===== src/rtl/reg_bank_arb.sv =====
// ---------------------------------------------------------------------------
// reg_bank_arb
//   Four-requester round-robin arbiter in front of a shared flop bank. It
//   multiplexes one write per cycle into the bank and sequences multi-cycle
//   bank clears. Every output comes straight from a register.
//
//   Optional feature: define ARB_LOCK_EN to compile in burst locking. With
//   it, a grantee holding lock+req is regranted back-to-back for up to
//   MAX_BURST consecutive writes. Without it, lock is ignored.
//
// Parameters
//   WIDTH       bank word width
//   CLR_CYCLES  cycles bank_clear_n is held low per clear (1..15)
//   MAX_BURST   max consecutive locked grants to one requester (1..15)
//
// Ports
//   clk           sole clock, rising edge
//   reset         synchronous, active-high reset
//   req[3:0]      per-requester write request, held until own gnt is seen
//   wr_data       requester i data at [i*WIDTH +: WIDTH]
//   clr_req       single-cycle clear request pulse
//   lock[3:0]     per-requester burst lock (ARB_LOCK_EN builds only)
//   gnt[3:0]      one-hot grant, high in the cycle the write hits the bank
//   bank_in       data presented to the bank
//   bank_enable   bank load enable
//   bank_clear_n  bank clear, active low
//   busy          high while in WRITE or CLEAR
//   clr_done      one-cycle pulse in the first cycle after a clear
// ---------------------------------------------------------------------------
module reg_bank_arb #(
    parameter int WIDTH      = 8,
    parameter int CLR_CYCLES = 2,
    parameter int MAX_BURST  = 4
) (
    input  logic               clk,
    input  logic               reset,
    input  logic [3:0]         req,
    input  logic [4*WIDTH-1:0] wr_data,
    input  logic               clr_req,
    input  logic [3:0]         lock,
    output logic [3:0]         gnt,
    output logic [WIDTH-1:0]   bank_in,
    output logic               bank_enable,
    output logic               bank_clear_n,
    output logic               busy,
    output logic               clr_done
);

    typedef enum logic [1:0] {
        S_IDLE  = 2'd0,
        S_WRITE = 2'd1,
        S_CLEAR = 2'd2
    } state_t;

    state_t             state_q, state_d;
    logic [3:0]         gnt_q, gnt_d;
    logic [WIDTH-1:0]   bank_in_q, bank_in_d;
    logic               bank_en_q, bank_en_d;
    logic               clr_n_q, clr_n_d;
    logic               busy_q, busy_d;
    logic               done_q, done_d;
    logic               pend_q, pend_d;
    logic [1:0]         last_q, last_d;
    logic [3:0]         cnt_q, cnt_d;

    logic [3:0][WIDTH-1:0] wd_arr;
    logic [3:0]         mreq;
    logic               hold;
    logic               win_vld;
    logic [1:0]         win_idx;
    logic               wr_fire;

    assign wd_arr = wr_data;

    // The requester being written this cycle is masked so the request it
    // is still holding up cannot produce a second write.
    assign mreq = req & ~gnt_q;

    // -----------------------------------------------------------------------
    // Burst lock
    // -----------------------------------------------------------------------
`ifdef ARB_LOCK_EN
    logic [3:0] burst_q, burst_d;

    // The current grantee keeps the bank while it holds lock+req and has not
    // yet used up its burst. Once the burst is exhausted the normal mask
    // above removes it, which forces rotation.
    assign hold = (state_q == S_WRITE) && gnt_q[last_q] && lock[last_q] &&
                  req[last_q] && (burst_q < 4'(MAX_BURST));

    always_comb begin
        burst_d = 4'd0;
        if (wr_fire) begin
            burst_d = hold ? burst_q + 4'd1 : 4'd1;
        end
    end

    always_ff @(posedge clk) begin
        if (reset) begin
            burst_q <= 4'd0;
        end else begin
            burst_q <= burst_d;
        end
    end
`else
    logic lock_unused;
    assign lock_unused = ^lock;
    assign hold        = 1'b0;
`endif

    // -----------------------------------------------------------------------
    // Round-robin pick: search from last_q+1 around to last_q itself.
    // -----------------------------------------------------------------------
    always_comb begin
        logic [1:0] cand;
        win_vld = 1'b0;
        win_idx = last_q;
        cand    = last_q;
        for (int k = 1; k <= 4; k++) begin
            cand = last_q + 2'(k);
            if (!win_vld && mreq[cand]) begin
                win_vld = 1'b1;
                win_idx = cand;
            end
        end
        if (hold) begin
            win_vld = 1'b1;
            win_idx = last_q;
        end
    end

    // -----------------------------------------------------------------------
    // Next-state and registered-output logic
    // -----------------------------------------------------------------------
    always_comb begin
        state_d   = state_q;
        gnt_d     = 4'b0000;
        bank_in_d = bank_in_q;
        bank_en_d = 1'b0;
        done_d    = 1'b0;
        pend_d    = pend_q | clr_req;
        last_d    = last_q;
        cnt_d     = cnt_q;
        wr_fire   = 1'b0;

        case (state_q)
            S_CLEAR: begin
                // A clr_req seen here stays in pend_d and starts another
                // full clear from IDLE right after this one.
                if (cnt_q == 4'd0) begin
                    state_d = S_IDLE;
                    done_d  = 1'b1;
                end else begin
                    cnt_d = cnt_q - 4'd1;
                end
            end
            default: begin
                // A pending clear wins over any request. The write presented
                // this cycle (if any) still completes, since it is already on
                // the bank outputs. last_q is left alone so rotation resumes
                // where it stopped.
                if (pend_q || clr_req) begin
                    state_d = S_CLEAR;
                    pend_d  = 1'b0;
                    cnt_d   = 4'(CLR_CYCLES - 1);
                end else if (win_vld) begin
                    state_d   = S_WRITE;
                    gnt_d     = 4'b0001 << win_idx;
                    bank_en_d = 1'b1;
                    bank_in_d = wd_arr[win_idx];
                    last_d    = win_idx;
                    wr_fire   = 1'b1;
                end else begin
                    state_d = S_IDLE;
                end
            end
        endcase

        clr_n_d = (state_d != S_CLEAR);
        busy_d  = (state_d != S_IDLE);
    end

    always_ff @(posedge clk) begin
        if (reset) begin
            state_q   <= S_IDLE;
            gnt_q     <= 4'b0000;
            bank_in_q <= '0;
            bank_en_q <= 1'b0;
            clr_n_q   <= 1'b1;
            busy_q    <= 1'b0;
            done_q    <= 1'b0;
            pend_q    <= 1'b0;
            last_q    <= 2'd3;
            cnt_q     <= 4'd0;
        end else begin
            state_q   <= state_d;
            gnt_q     <= gnt_d;
            bank_in_q <= bank_in_d;
            bank_en_q <= bank_en_d;
            clr_n_q   <= clr_n_d;
            busy_q    <= busy_d;
            done_q    <= done_d;
            pend_q    <= pend_d;
            last_q    <= last_d;
            cnt_q     <= cnt_d;
        end
    end

    assign gnt          = gnt_q;
    assign bank_in      = bank_in_q;
    assign bank_enable  = bank_en_q;
    assign bank_clear_n = clr_n_q;
    assign busy         = busy_q;
    assign clr_done     = done_q;

endmodule


===== config.mk =====
export PLATFORM = asap7
export DESIGN_NAME = reg_bank_arb
export DESIGN_NICKNAME = d
export VERILOG_FILES = /design/src/rtl/reg_bank_arb.sv
export SDC_FILE = /design/constraint.sdc
export NUM_CORES = 1
export LEC_CHECK = 0
export BUFFER_PORTS_ARGS = -buffer_cell BUFx4_ASAP7_75t_R
export CORE_MARGIN = 0.75
export CORE_UTILIZATION = 49
export CORNER = WC
export DETAILED_ROUTE_END_ITERATION = 7
export HOLD_SLACK_MARGIN = 8.0
export PLACE_DENSITY = 0.78
export SLEW_MARGIN = 20
export SYNTH_ARGS = -nofsm -noshare
export SYNTH_HDL_FRONTEND = slang
export SYNTH_SLANG_ARGS = --single-unit

===== constraint.sdc =====
# times in ps, capacitances in fF
create_clock -name clk -period 465 [get_ports clk]
set_input_delay 46.5 -clock clk [delete_from_list [all_inputs] [get_ports clk]]
set_output_delay 46.5 -clock clk [all_outputs]
set_load 2 [all_outputs]

# --- Yosys cells after proc, flatten, opt, wreduce, memory -nomap -nowiden ---
# Index checks and enable logic that the tools add are counted.
classes:
  add_sub_neg: 4
  n_mul: 0
  n_div: 0
  n_lt_le_gt_ge: 5
  n_eq_ne: 3
  n_shift: 1
  n_mux: 29
  bitwise_logic: 6
  n_reduce_logical: 15
ops:
  columns: ["operator", "count"]
  rows:
  - ["$bmux 8 s2", 1]
  - ["$lt 2x3->1 const B", 5]
  - ["$mux 2", 7]
  - ["$mux 1", 13]
  - ["$mux 4", 3]
  - ["$bmux 1 s2", 4]
  - ["$mux 8", 1]
  - ["$add 2x2->2 const B", 2]
  - ["$and 4x4->4", 1]
  - ["$logic_not 4->1", 1]
  - ["$ne 2x2->1 const B", 2]
  - ["$not 4->4", 1]
  - ["$reduce_bool 2->1", 2]
  - ["$reduce_or 4->1", 1]
  - ["$shl 1x2->4 const A", 1]
  - ["$sub 4x1->4 const B", 1]
  - ["$logic_and 1x1->1", 3]
  - ["$logic_not 1->1", 3]
  - ["$not 1->1", 3]
  - ["$reduce_and 3->1", 1]
  - ["$reduce_or 3->1", 1]
  - ["$add 2x1->2 const B", 1]
  - ["$eq 2x2->1 const B", 1]
  - ["$reduce_and 2->1", 1]
  - ["other kinds (3)", 3]
totals:
  reg_bits: 25
  latchBits: 0
  ramBits: 0
  rom_bits: 0
  out_inout_bits: 16
  mem_count: 0

# --- Depth between registers and ports, before layout ---
# Gate-level depths: netlist of the first run.
depth:
  word_depth: 18
  depth_mapped: 7
  depth_no_buf: 6

# --- Least setup slack after synthesis of the first run ---
# Ideal clock, no wire load.
synth_path:
  path_kind: "flip-flop to flip-flop"
  startpoint: "reg gnt_q[3], in the netlist gnt[3]"
  endpoint: "reg bank_in_q[0], in the netlist bank_in[0]"
  setup_time_ps: 29.2
  arrival_time_ps: 370.4
  t_required_ps: 435.8
  setup_slack_ps: 65.4
  stages_incl_launch_ff: 8
  n_path_buf: 1
  period_less_slack_ps: 399.6
  cell_sequence: "DFFHQNx1 -> AO22x1 -> OR2x2 -> AND3x2 -> AND3x1 -> BUFx6f -> AO221x1 -> AO22x2"
synth_via:
  elab_chain_cells: 16
  elab_cells_between_ends: 27
  cone_classes: "mux (18); bitwise (2); reduce/logical (7)"
synth_rtl:
  columns: ["element", "line_no", "text"]
  rows:
  - ["start, declared", "56", "logic [3:0] gnt_q, gnt_d;"]
  - ["start signal, assigned", "197", "gnt_q <= gnt_d;"]
  - ["$not 4->4 (*)", "77", "assign mreq = req & ~gnt_q;"]
  - ["$and 4x4->4 (*)", "77", null]
  - ["$bmux 1 s2", "121", "if (!win_vld && mreq[cand]) begin"]
  - ["$mux 1 (not written as such)", "121", null]
  - ["$mux 1", "121", null]
  - ["$logic_not 1->1", "121", null]
  - ["$logic_and 1x1->1", "121", null]
  - ["$mux 1", "121", null]
  - ["$logic_not 1->1", "121", null]
  - ["$logic_and 1x1->1", "121", null]
  - ["$mux 1", "121", null]
  - ["$logic_not 1->1", "121", null]
  - ["$logic_and 1x1->1", "121", null]
  - ["$mux 2", "121", null]
  - ["$bmux 8 s2", "170", "bank_in_d = wd_arr[win_idx];"]
  - ["$mux 8 (not written as such)", "170", null]
  - ["end signal, assigned", "198", "bank_in_q <= bank_in_d;"]
  - ["end, declared", "57", "logic [WIDTH-1:0] bank_in_q, bank_in_d;"]
# Every way passes the cells marked *; elsewhere a longest branch is shown, timed or not. The select of a mux whose other input is x is not followed.
# A chain may end at the register's enable or synchronous reset.

# --- Worst setup path after layout of the first run ---
layout_path:
  startpoint: "reg gnt_q[1], in the netlist gnt[1]"
  endpoint: "reg bank_in_q[7], in the netlist bank_in[7]"
# Same word-level chain as after synthesis.

==> impl_results.md, run 1 <==
- CTS root buf: BUFx2
- Slew margin rel.: 60.7%
- Post_cts resized: 0
- Detailed Place HPWL: 310 um
- Global route overflow: 0
- Largest net degree at the start of global routing: 14
- Post-synthesis simple-gate area fraction: 18.6%
- Routed Antenna Nets: 0
- Main area contributors after synthesis: DFFHQNx1 (38%), AO21x1 (8.8%), AO221x1 (6.9%)
- R2r setup slk: 25 ps
- First-pass GRT wire length: 638 um
- Clk buf depth: 2
- Top_reg_cell synth: DFFHQNx1
- Iteration count of the initial detailed-routing pass: 4
- Fin nets: 250
- Area Overhead vs Synth: 36.4%
- XOR/XNOR Fraction of Synth Area: 0%
- Distinct cells, synth: 28
- Pre-CTS setup slack: 35.6 ps
- CP arrival: 493 ps
- FFs w/ async S/R, synth: 0%
- Post-synth top area share: 38.4%
- Cell Rows: 22
- Die Y: 7.72 um
- Core ar.: 36.9 um^2
- R2r startpoint: gnt[1]
- Die area: 59.7 um^2
- Cells on Worst Hold Path: 3
- TritonCTS clock tree: built
- Leading area contributor after synthesis: DFFHQNx1
- Hold path start: reset
- Worst hold endpoint: cnt_q[2]
- Post-synthesis adder-cell area fraction: 0%
- Gr usage total: 8.42%
- Outcome: complete, no violations
- CTS hold repair buffers: 1
- R2r endpoint: bank_in[7]
- Worst-Margin Slew: 126 ps
- DR iter-0 viols: 52
- RSZ-0062 raised after global routing: false
- HP Class: input pin to flip-flop
- Avg Inst Size Synth: 0.127 um^2
- Final WS setup: 24.9 ps
- FF-to-FF path depth: 7
- Register area share after synthesis: 38.4%
- Compound-Gate Fraction of Synth Area: 33.6%
- Fin crit period: 440 ps
- Clock Skew: 7.12 ps
- Final hold slack: 14.9 ps
- Synth Instances: 149
- Vias per inst: 6.28
- Placer Congestion: 0.490
- Post-synth net total: 192
- Port Buf Inserts: 54
- Critical path launch point type: flip-flop
- DR DRC count: 0
- Final Max Slew Viols: 0
- Final hold violations: 0
- Crit-path cells: AO22x1, OR2x2, AND3x2, BUFx2, AND2x4, AO221x1, AO22x2
- Share of layout cells above drive strength 1: 47.6%
- Setup TNS: 0 ps
- Htree depth: 1
- Final WL: 392 um
- Clock transition at path regs: 64 ps
- Synth warnings: 1
- Largest family of logic cells by synthesized area: compound AO/OA/AOI/OAI gates
- Initial Utilization: 51.5%
- Worst skew pair latency: 73 ps
- DR vias: 1571
- Per-cell routed wire length: 1.57 um
- CTS buffer count: 3
- Fmax: 2270 MHz
- Req. time, crit path: 518 ps
- Max cap viols: 0
- Post-Syn Area: 19.0 um^2
- Top Ports: 59
- Clock Sinks: 25
- Setup-failing EPs final: 0
- CP startpoint: gnt[1]
- Worst path slowest cell: DFFHQNx1
- Synthesis-stage register bit count: 25
- Setup crit end kind: flip-flop
- Final worst-path cycle share: 94.6%
- # Post-CTS Setup Buffers: 0
- Diode count: 0
- Maximum fanout along the worst path: 12
- Peak supply drop: 2.51 mV
- PwrDens: 5780 nW/um^2
- Crit-path max cell delay: 108 ps
- Die width: 7.72 um
- Leakage: 311 nW
- Setup CP Type: flip-flop to flip-flop
- Vias in the first global route: 1567
==> kinds of logic (layout without fill, tap and decap cells) <==
kind of cell    count (synthesis)  after routing
compound gates                 54             54
buf+inv                        32             89
flops                          25             25
simple gates                   38             38
==> how the worst max path moves through the flow <==
stage / end / slack [ps]
final: bank_in[7] / 25
after global routing: bank_in[1] / 7
after CTS: bank_in[7] / 26
after detailed placement: bank_in[7] / 36
after global placement: bank_in[7] / 41
after floorplan: bank_in[0] / 65
==> layer usage <==
layer | track usage (%) | routed length [um]
M2 | 15.7 | 135
M3 | 18.6 | 194
M4 | 2.99 | 27
M5 | 3.46 | 34
M6 | 0 | 0
M7 | 0 | 0
==> flip-flops by register name (all words and copies together) (netlist names) <==
register / cells
cnt_q: 4
clr_done: 1
last_q: 2
bank_clear_n: 1
bank_enable: 1
gnt: 4
pend_q: 1
bank_in: 8
state_q: 2
busy: 1
==> where the power goes <==
| group | switching, mW | internal, mW | leakage (nW) |
|---|---|---|---|
| combinational | 0.0264 | 0.0361 | 235 |
| clock | 0.0145 | 0.00685 | 3.77 |
| sequential | 0.00344 | 0.0622 | 71.7 |
==> critical path, delay by kind of cell, from the launching register on <==
| family | cells | cell delay, ps |
|---|---|---|
| DFF | 1 | 108 |
| AOI/OAI and AO/OA | 3 | 124 |
| buffers and inverters | 1 | 56 |
| and+or+nand+nor | 3 | 131 |
==> Yosys cell counts, types with 2 or more instances <==
| library cell | number |
|---|---|
| OR3x1 | 3 |
| DFFHQNx1 | 25 |
| NAND2x1 | 5 |
| INVx1 | 21 |
| OA211x2 | 3 |
| AO221x1 | 9 |
| AO21x1 | 19 |
| AOI22x1 | 2 |
| BUFx3 | 2 |
| AO22x2 | 8 |
| AOI21x1 | 3 |
| OR2x2 | 3 |
| AO22x1 | 2 |
| AND3x1 | 14 |
| INVx2 | 3 |
| AND2x2 | 8 |
| BUFx2 | 5 |
| OA21x2 | 4 |
==> layout make-up <==
type,instances,area [um^2]
multi-input combinational,92,9.91
clock buffer,4,0.292
timing repair buffer,61,6.02
inverter,24,1.09
fill,207,11.0
tap,44,1.28
sequential,25,7.29
==> stage by stage <==
step	total power [mW]	instances	utilization (%)	instance area (um^2)
floorplan	0.110	149	-	19.0
global placement	0.130	245	69.2	25.5
detailed placement	0.131	245	69.2	25.5
CTS	0.150	250	70.2	25.9
global route	0.155	250	70.2	25.9
finish	0.150	250	70.2	25.9
==> cell usage in the layout (no fill, tap or decap), types with 4 or more instances in the layout <==
master / netlist / layout
BUFx4: 0 / 54
DFFHQNx1: 25 / 25
INVx1: 21 / 21
AO21x1: 19 / 19
AND3x1: 14 / 14
BUFx2: 5 / 11
AO221x1: 9 / 9
AND2x2: 8 / 8
AO22x2: 8 / 8
NAND2x1: 5 / 5
OA21x2: 4 / 4
Power figures use the tool's default switching activity.
==> run 2, diff against run 1 <==
--- a/config.mk
+++ b/config.mk
@@ -12,6 +12,7 @@
 export DETAILED_ROUTE_END_ITERATION = 7
 export HOLD_SLACK_MARGIN = 8.0
 export PLACE_DENSITY = 0.78
+export REMOVE_ABC_BUFFERS = 1
 export SLEW_MARGIN = 20
 export SYNTH_ARGS = -nofsm -noshare
 export SYNTH_HDL_FRONTEND = slang
==> impl_results.md, run 2 (synthesis results as in run 1) <==
- Cell Rows: 22
- Die area: 59.7 um^2
- Clock Sinks: 25
- DR vias: 1576
- Global route overflow: 0
- Max cap viols: 0
- Post_cts resized: 0
- Slew margin rel.: 59.1%
- CP arrival: 493 ps
- Leakage: 314 nW
- Htree depth: 1
- TritonCTS clock tree: built
- Detailed Place HPWL: 315 um
- Vias in the first global route: 1566
- Placer Congestion: 0.496
- RSZ-0062 raised after global routing: false
- CTS buffer count: 3
- HP Class: input pin to flip-flop
- Cells on Worst Hold Path: 3
- Clk buf depth: 2
- Port Buf Inserts: 54
- Fmax: 2290 MHz
- Fin nets: 250
- PwrDens: 5990 nW/um^2
- Max reg flops: 8
- Area Overhead vs Synth: 37.1%
- Critical path launch point type: flip-flop
- Share of layout cells above drive strength 1: 47.6%
- Setup CP Type: flip-flop to flip-flop
- Clock transition at path regs: 64 ps
- Per-cell routed wire length: 1.60 um
- Req. time, crit path: 521 ps
- Core ar.: 36.9 um^2
- CTS hold repair buffers: 1
- FF-to-FF path depth: 6
- Vias per inst: 6.30
- Diode count: 0
- Top Ports: 59
- Initial Utilization: 51.5%
- Largest net degree at the start of global routing: 15
- Peak supply drop: 2.17 mV
- Iteration count of the initial detailed-routing pass: 4
- Most frequent cells in the layout: BUFx4 (54), DFFHQNx1 (25), INVx1 (21)
- Outcome: complete, no violations
- DR DRC count: 0
- Fin crit period: 437 ps
- Worst-Margin Slew: 131 ps
- First-pass GRT wire length: 644 um
- Final WL: 399 um
- Total power: 0.156 mW
- Routed Antenna Nets: 0
- DR iter-0 viols: 36
- Clock Skew: 8.51 ps
- Die Y: 7.72 um
- Die width: 7.72 um
- Final Max Slew Viols: 0
- Final worst-path cycle share: 94.0%
- Most common cell after layout, fill and taps aside: BUFx4
- # Post-CTS Setup Buffers: 0
- Final core utilization: 70.6%
- Setup-failing EPs final: 0
- Setup TNS: 0 ps
- Final hold violations: 0
- Gr usage total: 8.50%
- Maximum fanout along the worst path: 11
- Worst skew pair latency: 75 ps
- CTS root buf: BUFx2
- Setup crit end kind: flip-flop
run 2: cell count changes in the layout (fill, tap and decap cells not counted):
cell and delta:
BUFx2 -1, BUFx10 +1
run 2: per-layer routing:
metal  GRT usage, %  routed length, um
M7                0                  0
M6                0                  0
M5             3.16                 28
M4             3.42                 37
M3             18.2                198
M2             16.5                134
run 2: worst max-delay path: stages (launching register included):
cell,delay [ps]
DFFHQNx1,109
AO22x1,50
OR2x2,36
AND3x2,44
AND3x1,83
AO221x1,62
AO22x2,34
run 2: through the flow:
step | worst slack [ps] | instances | area [um^2] | hold slack [ps]
final | 27.9 | 250 | 26.0 | 12.7
after CTS | 28.9 | 250 | 26.0 | 12.6
after global placement | 40.4 | 245 | 25.5 | 80.8
after detailed placement | 37.7 | 245 | 25.5 | 82.3
after global routing | 15.5 | 250 | 26.0 | 10.2
after floorplan | 29.1 | 141 | 18.3 | 41.3
run 2: layout make-up:
cell class,instances,area (um^2)
sequential,25,7.29
inverter,24,1.09
tap,44,1.28
clock buffer,4,0.423
multi-input combinational,92,9.91
fill,198,10.9
timing repair buffer,61,6.02
run 2: final timing paths:
| kind | from | to | slack [ps] |
|---|---|---|---|
| hold / removal | reset | cnt_q[2] | 13 |
| setup / recovery | gnt[1] | bank_in[3] | 28 |
| setup reg to reg | gnt[1] | bank_in[3] | 28 |
| hold reg to reg | last_q[0] | last_q[0] | 93 |
run 2: where the power goes:
part	leakage, nW	switching (mW)	total [mW]	internal, mW
Clock	7.07	0.0152	0.0275	0.0123
Combinational	235	0.0264	0.0627	0.0361
Sequential	71.7	0.00339	0.0656	0.0622
Total	314	0.0449	0.156	0.111
==> run 3, diff against run 2 <==
--- a/config.mk
+++ b/config.mk
@@ -11,6 +11,7 @@
 export CORNER = WC
 export DETAILED_ROUTE_END_ITERATION = 7
 export HOLD_SLACK_MARGIN = 8.0
+export MAX_ROUTING_LAYER = M5
 export PLACE_DENSITY = 0.78
 export REMOVE_ABC_BUFFERS = 1
 export SLEW_MARGIN = 20
==> impl_results.md, run 3 (synthesis results as in run 1) <==
- Setup crit end kind: flip-flop
- Share of layout cells above drive strength 1: 47.6%
- Die area: 59.7 um^2
- PwrDens: 6000 nW/um^2
- Combinational share of power: 40.2%
- Max cap viols: 0
- Net Sw Frac: 28.9%
- Fin crit period: 438 ps
- Fill count: 198
- Area Overhead vs Synth: 37.1%
- Setup TNS: 0 ps
- Peak supply drop: 2.17 mV
- Most frequent cells in the layout: BUFx4 (54), DFFHQNx1 (25), INVx1 (21)
- CTS buffer count: 3
- Worst-Margin Slew: 131 ps
- Clock transition at path regs: 66 ps
- Placed Area: 25.5 um^2
- Detailed Place HPWL: 315 um
- Diode count: 0
- CP bufs+invs: 1
- Fin nets: 250
- Clock Skew: 8.14 ps
- Gr usage total: 11.1%
- Setup-failing EPs final: 0
- Largest net degree at the start of global routing: 15
- RSZ-0062 raised after global routing: false
- CP arrival: 493 ps
- Crit-path max cell delay: 109 ps
- Setup CP Type: flip-flop to flip-flop
- Internal Power: 0.111 mW
- Htree depth: 1
- Global route overflow: 0
- Critical path launch point type: flip-flop
- Placed insts: 245
- Placer Congestion: 0.533
- CTS root buf: BUFx2
- Outcome: complete, no violations
- Seq pwr share: 42.1%
- Leakage: 314 nW
- TritonCTS clock tree: built
- Initial Utilization: 51.5%
- Port Buf Inserts: 54
- Core ar.: 36.9 um^2
- Req. time, crit path: 521 ps
- Clock Sinks: 25
- Most common cell after layout, fill and taps aside: BUFx4
- Final hold violations: 0
- Final hold slack: 11.4 ps
- HP Class: input pin to flip-flop
- Finished Layout Cells: 250
- Routed Antenna Nets: 0
- Worst path slowest cell: DFFHQNx1
- Clk buf depth: 2
- Final core utilization: 70.6%
- Per-cell routed wire length: 1.59 um
- Net switching power: 0.0451 mW
- Worst skew pair latency: 75 ps
- Cell Rows: 22
- Final worst-path cycle share: 94.1%
- Crit path max-delay family: simple AND/OR/NAND/NOR gates
- Slew margin rel.: 59.2%
- Fin area: 26.0 um^2
- Top Ports: 59
- Vias per inst: 6.31
- Die width: 7.72 um
- Die Y: 7.72 um
- Max reg flops: 8
- DR DRC count: 0
- First-pass GRT wire length: 644 um
- DR iter-0 viols: 37
- DR vias: 1577
- Clock power share: 17.7%
- Post_cts resized: 0
- Final WL: 397 um
- Fmax: 2280 MHz
- Vias in the first global route: 1569
- Iteration count of the initial detailed-routing pass: 4
- Final Max Slew Viols: 0
- # Post-CTS Setup Buffers: 0
- Maximum fanout along the worst path: 12
- Crit-path cells: AO22x1, OR2x2, AND3x2, BUFx2, AND2x4, AO221x1, AO22x2
## run 3: metal layers
| layer | vias to the layer above | global-route usage (%) | routed length [um] |
|---|---|---|---|
| M7 | - | - | 0 |
| M6 | 0 | - | 0 |
| M5 | 0 | 3.68 | 31 |
| M4 | 39 | 2.78 | 26 |
| M3 | 104 | 17.8 | 196 |
| M2 | 797 | 17.1 | 142 |
| M1 | 637 | - | - |
## run 3: through the flow
stage	total power, mW	setup slack, ps
3_3_place_gp	0.130	40.4
5_1_grt	0.161	15.5
3_5_place_dp	0.131	37.7
6_report	0.156	27.3
4_1_cts	0.156	28.9
2_1_floorplan	0.107	29.1
## run 3: power by group through the flow
stage / registers (mW) / logic [mW] / clock network, mW
after floorplan: 0.0675 / 0.0398 / 0
after global placement: 0.0677 / 0.0621 / 0
after detailed placement: 0.0678 / 0.0628 / 0
after CTS: 0.0657 / 0.0631 / 0.0277
after global routing: 0.0662 / 0.0661 / 0.0291
final: 0.0656 / 0.0628 / 0.0277
## run 3: area by class of cell
type | count | area [um^2] | area share, %
flip-flops and latches | 25 | 7.29 | 28.0
multi-input cells | 92 | 9.91 | 38.1
well taps | 44 | 1.28 | 4.93
inverters | 24 | 1.09 | 4.20
clock buffers | 4 | 0.423 | 1.62
repair buffers | 61 | 6.02 | 23.1
## run 3: tightest hold or removal path: stages
cell and delay, ps:
BUFx2 19, BUFx4 35, NOR2x1 17
## run 3: final timing paths
| path | end | from | cells after the start | slack (ps) |
|---|---|---|---|---|
| worst max-delay path | bank_in[3] | gnt[1] | 7 | 27 |
| worst min-delay path | cnt_q[2] | reset | 3 | 11 |
| worst max register to register | bank_in[3] | gnt[1] | 7 | 27 |
| worst min register to register | last_q[0] | last_q[0] | 1 | 93 |
## run 3: repair_timing
action	in CTS	in global routing
endpoints found under the setup margin	0	0
hold buffers	1	0
endpoints found under the hold margin	2	0
